==> src/rtl/oled_pkg.sv <==
// Shared definitions for the SSD1306 SPI sink: command ROM, sizes and state encodings.
package oled_pkg;

  localparam int OLED_INIT_LEN = 25;
  localparam int OLED_ADDR_LEN = 6;
  localparam int OLED_CMD_LEN  = OLED_INIT_LEN + OLED_ADDR_LEN;

  typedef enum logic [2:0] {
    S_RES_LOW  = 3'd0,
    S_RES_WAIT = 3'd1,
    S_INIT     = 3'd2,
    S_IDLE     = 3'd3,
    S_DATA     = 3'd4,
    S_SYNC     = 3'd5
  } sink_state_t;

  // Byte transmitter phases: cs_n high with dc/mosi set up, cs_n low lead-in, then SCLK high/low per bit.
  typedef enum logic [1:0] {
    P_SETUP = 2'd0,
    P_LEAD  = 2'd1,
    P_HI    = 2'd2,
    P_LO    = 2'd3
  } tx_phase_t;

  // Panel bring-up bytes (indices 0..24) followed by the address-reset bytes (25..30).
  function automatic logic [7:0] oled_cmd_rom(input logic [4:0] idx);
    logic [7:0] b;
    case (idx)
      5'd0:  b = 8'hAE;
      5'd1:  b = 8'hD5;
      5'd2:  b = 8'h80;
      5'd3:  b = 8'hA8;
      5'd4:  b = 8'h1F;
      5'd5:  b = 8'hD3;
      5'd6:  b = 8'h00;
      5'd7:  b = 8'h40;
      5'd8:  b = 8'h8D;
      5'd9:  b = 8'h14;
      5'd10: b = 8'h20;
      5'd11: b = 8'h00;
      5'd12: b = 8'hA1;
      5'd13: b = 8'hC8;
      5'd14: b = 8'hDA;
      5'd15: b = 8'h02;
      5'd16: b = 8'h81;
      5'd17: b = 8'h8F;
      5'd18: b = 8'hD9;
      5'd19: b = 8'hF1;
      5'd20: b = 8'hDB;
      5'd21: b = 8'h40;
      5'd22: b = 8'hA4;
      5'd23: b = 8'hA6;
      5'd24: b = 8'hAF;
      5'd25: b = 8'h21;
      5'd26: b = 8'h00;
      5'd27: b = 8'h7F;
      5'd28: b = 8'h22;
      5'd29: b = 8'h00;
      5'd30: b = 8'h03;
      default: b = 8'h00;
    endcase
    return b;
  endfunction

endpackage

==> src/rtl/oled_spi_byte_tx.sv <==
// SPI mode-0 byte serialiser: one byte per start pulse, 18*CLK_DIV cycles per byte, MSB first.
module oled_spi_byte_tx import oled_pkg::*; #(
  parameter int CLK_DIV = 4
) (
  input  logic       clk_in,
  input  logic       reset_n_in,
  input  logic       start,
  input  logic [7:0] tx_byte,
  input  logic       dc,
  output logic       busy,
  output logic       done,
  output logic       sclk,
  output logic       mosi,
  output logic       cs_n,
  output logic       spi_dc
);

  localparam int CW = (CLK_DIV > 1) ? $clog2(CLK_DIV) : 1;
  localparam logic [CW-1:0] DIV_LAST = CW'(CLK_DIV - 1);

  tx_phase_t      phase_r;
  logic [CW-1:0]  div_cnt_r;
  logic [2:0]     bit_idx_r;
  logic [7:0]     shift_r;
  logic           busy_r;
  logic           sclk_r;
  logic           mosi_r;
  logic           cs_n_r;
  logic           dc_r;
  logic           phase_end_s;

  assign phase_end_s = (div_cnt_r == DIV_LAST);
  // done marks the cycle whose closing edge raises cs_n, so the sequencer can react on that same edge
  assign done   = busy_r && (phase_r == P_LO) && (bit_idx_r == 3'd7) && phase_end_s;
  assign busy   = busy_r;
  assign sclk   = sclk_r;
  assign mosi   = mosi_r;
  assign cs_n   = cs_n_r;
  assign spi_dc = dc_r;

  // Phase sequencer: each phase lasts CLK_DIV cycles; SCLK edges and cs_n changes happen at phase ends.
  always_ff @(posedge clk_in or negedge reset_n_in) begin
    if (!reset_n_in) begin
      phase_r   <= P_SETUP;
      div_cnt_r <= '0;
      bit_idx_r <= 3'd0;
      shift_r   <= 8'h00;
      busy_r    <= 1'b0;
      sclk_r    <= 1'b0;
      mosi_r    <= 1'b0;
      cs_n_r    <= 1'b1;
      dc_r      <= 1'b0;
    end else if (!busy_r) begin
      div_cnt_r <= '0;
      if (start) begin
        busy_r    <= 1'b1;
        phase_r   <= P_SETUP;
        bit_idx_r <= 3'd0;
        mosi_r    <= tx_byte[7];
        shift_r   <= {tx_byte[6:0], 1'b0};
        dc_r      <= dc;
      end
    end else if (!phase_end_s) begin
      div_cnt_r <= div_cnt_r + CW'(1);
    end else begin
      div_cnt_r <= '0;
      case (phase_r)
        P_SETUP: begin
          cs_n_r  <= 1'b0;
          phase_r <= P_LEAD;
        end
        P_LEAD: begin
          sclk_r  <= 1'b1;
          phase_r <= P_HI;
        end
        P_HI: begin
          sclk_r  <= 1'b0;
          phase_r <= P_LO;
          if (bit_idx_r != 3'd7) begin
            mosi_r  <= shift_r[7];
            shift_r <= {shift_r[6:0], 1'b0};
          end
        end
        P_LO: begin
          if (bit_idx_r == 3'd7) begin
            cs_n_r  <= 1'b1;
            busy_r  <= 1'b0;
            phase_r <= P_SETUP;
          end else begin
            sclk_r    <= 1'b1;
            bit_idx_r <= bit_idx_r + 3'd1;
            phase_r   <= P_HI;
          end
        end
        default: begin
          phase_r <= P_SETUP;
          busy_r  <= 1'b0;
          sclk_r  <= 1'b0;
          cs_n_r  <= 1'b1;
        end
      endcase
    end
  end

endmodule

==> src/rtl/ssd1306_spi_sink.sv <==
// SSD1306 128x32 SPI sink: panel reset and init, then one SPI byte per write strobe, address reset per sync.
module ssd1306_spi_sink import oled_pkg::*; #(
  parameter int CLK_DIV      = 4,
  parameter int RESET_CYCLES = 1000
) (
  input  logic       clk_in,
  input  logic       reset_n_in,
  input  logic [7:0] data_in,
  input  logic       write_stb_in,
  input  logic       sync_stb_in,
  output logic       ready_out,
  output logic       oled_sclk_out,
  output logic       oled_mosi_out,
  output logic       oled_cs_n_out,
  output logic       oled_dc_out,
  output logic       oled_res_n_out
);

  localparam int RCW = $clog2(RESET_CYCLES + 1);
  localparam logic [RCW-1:0] RES_LAST = RCW'(RESET_CYCLES - 1);
  localparam logic [4:0] ADDR_FIRST = 5'(OLED_INIT_LEN);
  localparam logic [4:0] CMD_LAST   = 5'(OLED_CMD_LEN - 1);

  sink_state_t    state_r;
  logic [RCW-1:0] res_cnt_r;
  logic [4:0]     idx_r;
  logic           start_r;
  logic [7:0]     tx_byte_r;
  logic           tx_dc_r;
  logic           ready_r;
  logic           res_n_r;
  logic           tx_busy_s;
  logic           tx_done_s;

  assign ready_out      = ready_r;
  assign oled_res_n_out = res_n_r;

  oled_spi_byte_tx #(.CLK_DIV(CLK_DIV)) u_tx (
    .clk_in     (clk_in),
    .reset_n_in (reset_n_in),
    .start      (start_r),
    .tx_byte    (tx_byte_r),
    .dc         (tx_dc_r),
    .busy       (tx_busy_s),
    .done       (tx_done_s),
    .sclk       (oled_sclk_out),
    .mosi       (oled_mosi_out),
    .cs_n       (oled_cs_n_out),
    .spi_dc     (oled_dc_out)
  );

  // Top sequencer: panel reset timing, command streaming, and the idle handshake with the streamer.
  always_ff @(posedge clk_in or negedge reset_n_in) begin
    if (!reset_n_in) begin
      state_r   <= S_RES_LOW;
      res_cnt_r <= '0;
      idx_r     <= 5'd0;
      start_r   <= 1'b0;
      tx_byte_r <= 8'h00;
      tx_dc_r   <= 1'b0;
      ready_r   <= 1'b0;
      res_n_r   <= 1'b0;
    end else begin
      start_r <= 1'b0;
      case (state_r)
        S_RES_LOW: begin
          if (res_cnt_r == RES_LAST) begin
            res_cnt_r <= '0;
            res_n_r   <= 1'b1;
            state_r   <= S_RES_WAIT;
          end else begin
            res_cnt_r <= res_cnt_r + RCW'(1);
          end
        end
        S_RES_WAIT: begin
          if (res_cnt_r == RES_LAST) begin
            res_cnt_r <= '0;
            idx_r     <= 5'd0;
            start_r   <= 1'b1;
            tx_byte_r <= oled_cmd_rom(5'd0);
            tx_dc_r   <= 1'b0;
            state_r   <= S_INIT;
          end else begin
            res_cnt_r <= res_cnt_r + RCW'(1);
          end
        end
        // Init and sync share the ROM walk; sync simply starts at the first address-reset byte.
        S_INIT, S_SYNC: begin
          if (tx_done_s) begin
            if (idx_r == CMD_LAST) begin
              idx_r   <= 5'd0;
              ready_r <= 1'b1;
              state_r <= S_IDLE;
            end else begin
              idx_r     <= idx_r + 5'd1;
              start_r   <= 1'b1;
              tx_byte_r <= oled_cmd_rom(idx_r + 5'd1);
            end
          end
        end
        S_IDLE: begin
          if (!tx_busy_s && write_stb_in) begin
            ready_r   <= 1'b0;
            start_r   <= 1'b1;
            tx_byte_r <= data_in;
            tx_dc_r   <= 1'b1;
            state_r   <= S_DATA;
          end else if (!tx_busy_s && sync_stb_in) begin
            ready_r   <= 1'b0;
            start_r   <= 1'b1;
            idx_r     <= ADDR_FIRST;
            tx_byte_r <= oled_cmd_rom(ADDR_FIRST);
            tx_dc_r   <= 1'b0;
            state_r   <= S_SYNC;
          end
        end
        S_DATA: begin
          if (tx_done_s) begin
            ready_r <= 1'b1;
            state_r <= S_IDLE;
          end
        end
        default: begin
          state_r <= S_RES_LOW;
          ready_r <= 1'b0;
          res_n_r <= 1'b0;
        end
      endcase
    end
  end

endmodule
==> config.mk <==
export PLATFORM = ihp-sg13g2
export DESIGN_NAME = ssd1306_spi_sink
export DESIGN_NICKNAME = d
export VERILOG_FILES = /design/src/rtl/oled_pkg.sv /design/src/rtl/oled_spi_byte_tx.sv /design/src/rtl/ssd1306_spi_sink.sv
export SDC_FILE = /design/constraint.sdc
export NUM_CORES = 1
export LEC_CHECK = 0
export ABC_AREA = 1
export BUFFER_PORTS_ARGS = -buffer_cell sg13g2_buf_1
export CORE_AREA = 24 24 123 126
export CTS_CLUSTER_DIAMETER = 200
export DETAILED_ROUTE_END_ITERATION = 10
export DIE_AREA = 0 0 147 150
export PLACE_DENSITY = 0.74
export SLEW_MARGIN = 10
export SYNTH_ARGS = -nofsm -noshare
export SYNTH_HDL_FRONTEND = slang
export SYNTH_SLANG_ARGS = --single-unit
==> constraint.sdc <==
create_clock -name clk_in -period 1.7 [get_ports clk_in]
set_clock_uncertainty 0.2 [all_clocks]
set_input_delay 0.34 -clock clk_in [delete_from_list [all_inputs] [get_ports clk_in]]
set_output_delay 0.34 -clock clk_in [all_outputs]
set_load 0.005 [all_outputs]
==> out/results.ini <==
[cts]
postCtsHoldBufs=0
clk_latency_ns=0.23
cts_tree=built
htree_levels=3
root_buffer=buf_4
cts_buffer_depth=2
clk_transition_reported_paths_ns=0.05
numClockSinks=49
numCtsBuffers=9

[sta]
hold_violations=0
period_share=0.925
min_period_ns=1.57
fin_hold_ws_ns=0.0906
tns_ns=0
rsz0062_at_grt=false
final_max_slew_viol_count=0
drv_fanout=0
setup_viol=0
max_clock_freq_mhz=636
slew_headroom=0.902
worst_slew_pin_slew_ns=0.246

[power_and_ir_drop]
p_total_mw=2.01
combinationalPowerShare=0.014
powerDensity_nw_per_um2=358
internal-power_mw=1.73
p_clk_frac=0.230
switching_share=0.136
leakagePower_nw=274
p_switching_uw=272
ir_drop_mv=3.88
seqPwrFrac=0.757

[floorplan]
core_area_um2=9720
die_area_um2=22100
die_w_um=147
ioPinCount=18
die_h_um=150
tap-cell-count=0
num_rows=26
initial_core_util=0.539

[logic_synthesis]
synth_area_um2=5240
synth_cell_type_count=24
syn_area_per_cell_um2=13.3
synth.top_cell.area_share=0.458
ys_seq_area_frac=0.458
syn-num-nets=407
synth_compound_gate_area_share=0.131
synth_comb_area_leader=simple AND/OR/NAND/NOR gates
synth.largest_area_cell=dfrbpq_1
synth-seq-cells=49
yosysWarningCount=1
synth-xor-area-share=0.0166
syn_inst=395
muxShareOfSynthArea=0.0104
synth.area.top_cells=dfrbpq_1 46%, nand2_1 12%, o21ai_1 7.3%
synth_simple_gate_area_frac=0.305

[setup_path]
critPathLaunchType=flop
cp_slowest_stage_delay_ns=0.27
cp_num_buf_inv=1
crit_top_cell=a21oi_1
critPathMaxFanout=6
crit_slowest_cell=xnor2_1
critPathKind=reg -> reg
cp_data_required_time_ns=1.60
end_kind=flop
cp.arrival_ns=1.48
path_delay_family=simple AND/OR/NAND/NOR gates
path_cells=nand2_1 > nor2_1 > xnor2_1 > buf_1 > a21oi_1 > nand3b_1 > a21oi_1

[drt]
initialDrtViolationCount=199
vias=2641
drt_wl_total_um=8590
ant_nets=0
firstDrtPassIters=4
wl_per_cell_um=19.3
drc=0
avgViaCountPerCell=5.95

[run_status]
status=complete, no violations

[finish]
drive_gt1_frac=0.0473
fin_nets=451
num_antenna_cells=0
postLayoutCoreUtil=0.576
multi_input_area_um2=2430
fillCellCount=565
regArea_um2=2400
layout_common_cells=89 x nand2_1, 59 x inv_1, 51 x nor2_1, 49 x dfrbpq_1, 42 x o21ai_1
syn_to_final_growth_pct=6.96
final_common_cell=nand2_1
final_cells=444

[global_routing]
first_global_vias=2584
grt_max_degree=9
antenna_found_initial=0
grt_util_all_layers=0.0561
grt_pass1_wl_um=14600
gr-total-overflow=0

[placed_design]
dp.cells=425
portBuffers=17
dp_hpwl_um=6790
gp_congestion=0.517

[flow_run]
drv_cap=0

[hold_path]
hold_class=reg -> reg

==> path summary, 6_finish.rpt <==
path	startpoint	end	slack, ns	cells after the start
setup / recovery	idx_r[1]$_DFFE_PN0P_	tx_byte_r[6]$_DFFE_PN0P_	0.13	7
hold / removal	res_cnt_r[2]$_DFFE_PN0P_	res_cnt_r[2]$_DFFE_PN0P_	0.09	1
setup reg to reg	idx_r[1]$_DFFE_PN0P_	tx_byte_r[6]$_DFFE_PN0P_	0.13	7
hold reg to reg	res_cnt_r[2]$_DFFE_PN0P_	res_cnt_r[2]$_DFFE_PN0P_	0.09	1
max in group asynchronous	reset_n_in	tx_dc_r$_DFFE_PN0P_	0.67	3
min in group asynchronous	reset_n_in	u_tx.shift_r[1]$_DFFE_PN0P_	0.24	1
==> cell families (layout without fill, tap and decap cells) <==
group,count (synthesis),after routing
buffers and inverters,62,111
AND/OR/NAND/NOR,201,201
flip-flops,49,49
XOR/XNOR,6,6
AO/OA/AOI/OAI,74,74
multiplexers,3,3
==> power by group through the flow <==
stage	sequential, mW	clock [mW]	combinational, mW
global placement	1.54	0	0.0278
global route	1.51	0.530	0.0316
floorplan	1.54	0	0.00231
detailed placement	1.54	0	0.0283
finish	1.52	0.461	0.0278
CTS	1.52	0.472	0.0285
==> metal layers <==
metal	track usage	up-vias	wire length (µm)
Metal5	0	-	0
Metal2	0.144	1187	4400
Metal3	0.0879	61	3900
Metal1	-	1393	-
Metal4	0	0	290
==> cell type report <==
type	count	share of cell area
Multi-Input combinational cell	284	0.433
Clock inverter	7	0.00680
Inverter	53	0.0525
Clock buffer	9	0.0233
Sequential cell	49	0.429
Timing Repair Buffer	42	0.0557
==> sequential cells by signal (all words and copies together) (netlist names) <==
name	count
res_cnt_r	10
ready_out	1
start_r	1
u_tx.sclk	1
state_r	3
u_tx.shift_r	7
tx_dc_r	1
u_tx.cs_n	1
tx_byte_r	8
idx_r	5
u_tx.div_cnt_r	2
u_tx.phase_r	2
u_tx.bit_idx_r	3
oled_res_n_out	1
u_tx.spi_dc	1
u_tx.busy	1
u_tx.mosi	1
==> metrics by stage <==
step / instance area (µm²) / worst slack (ns)
after floorplan: 5240 / 0.347
after global placement: 5410 / 0.188
after detailed placement: 5410 / 0.178
after CTS: 5580 / 0.159
after global routing: 5600 / 0.00359
final: 5600 / 0.128
==> synthesized netlist by cell type <==
master,instances
nand2b_1,5
dfrbpq_1,49
nand2_2,4
inv_1,52
xor2_1,2
a21o_1,3
nand3_1,27
mux2_1,3
nand4_1,1
nand3b_1,4
a21oi_1,27
and2_1,1
nor2b_1,8
buf_2,1
a22oi_1,2
xnor2_1,4
nand2_1,89
nor2_1,51
inv_4,1
buf_8,3
nor3_1,8
nor2_2,3
o21ai_1,42
buf_1,5
==> repair_timing <==
| action | 4_1_cts | 5_1_grt |
|---|---|---|
| hold endpoints to repair | 0 | 0 |
| gates resized for setup | 0 | 0 |
| endpoints found under the setup margin | 0 | 3 |
| setup buffers | 0 | 3 |
Note: power is estimated with default switching activity, not from simulation.
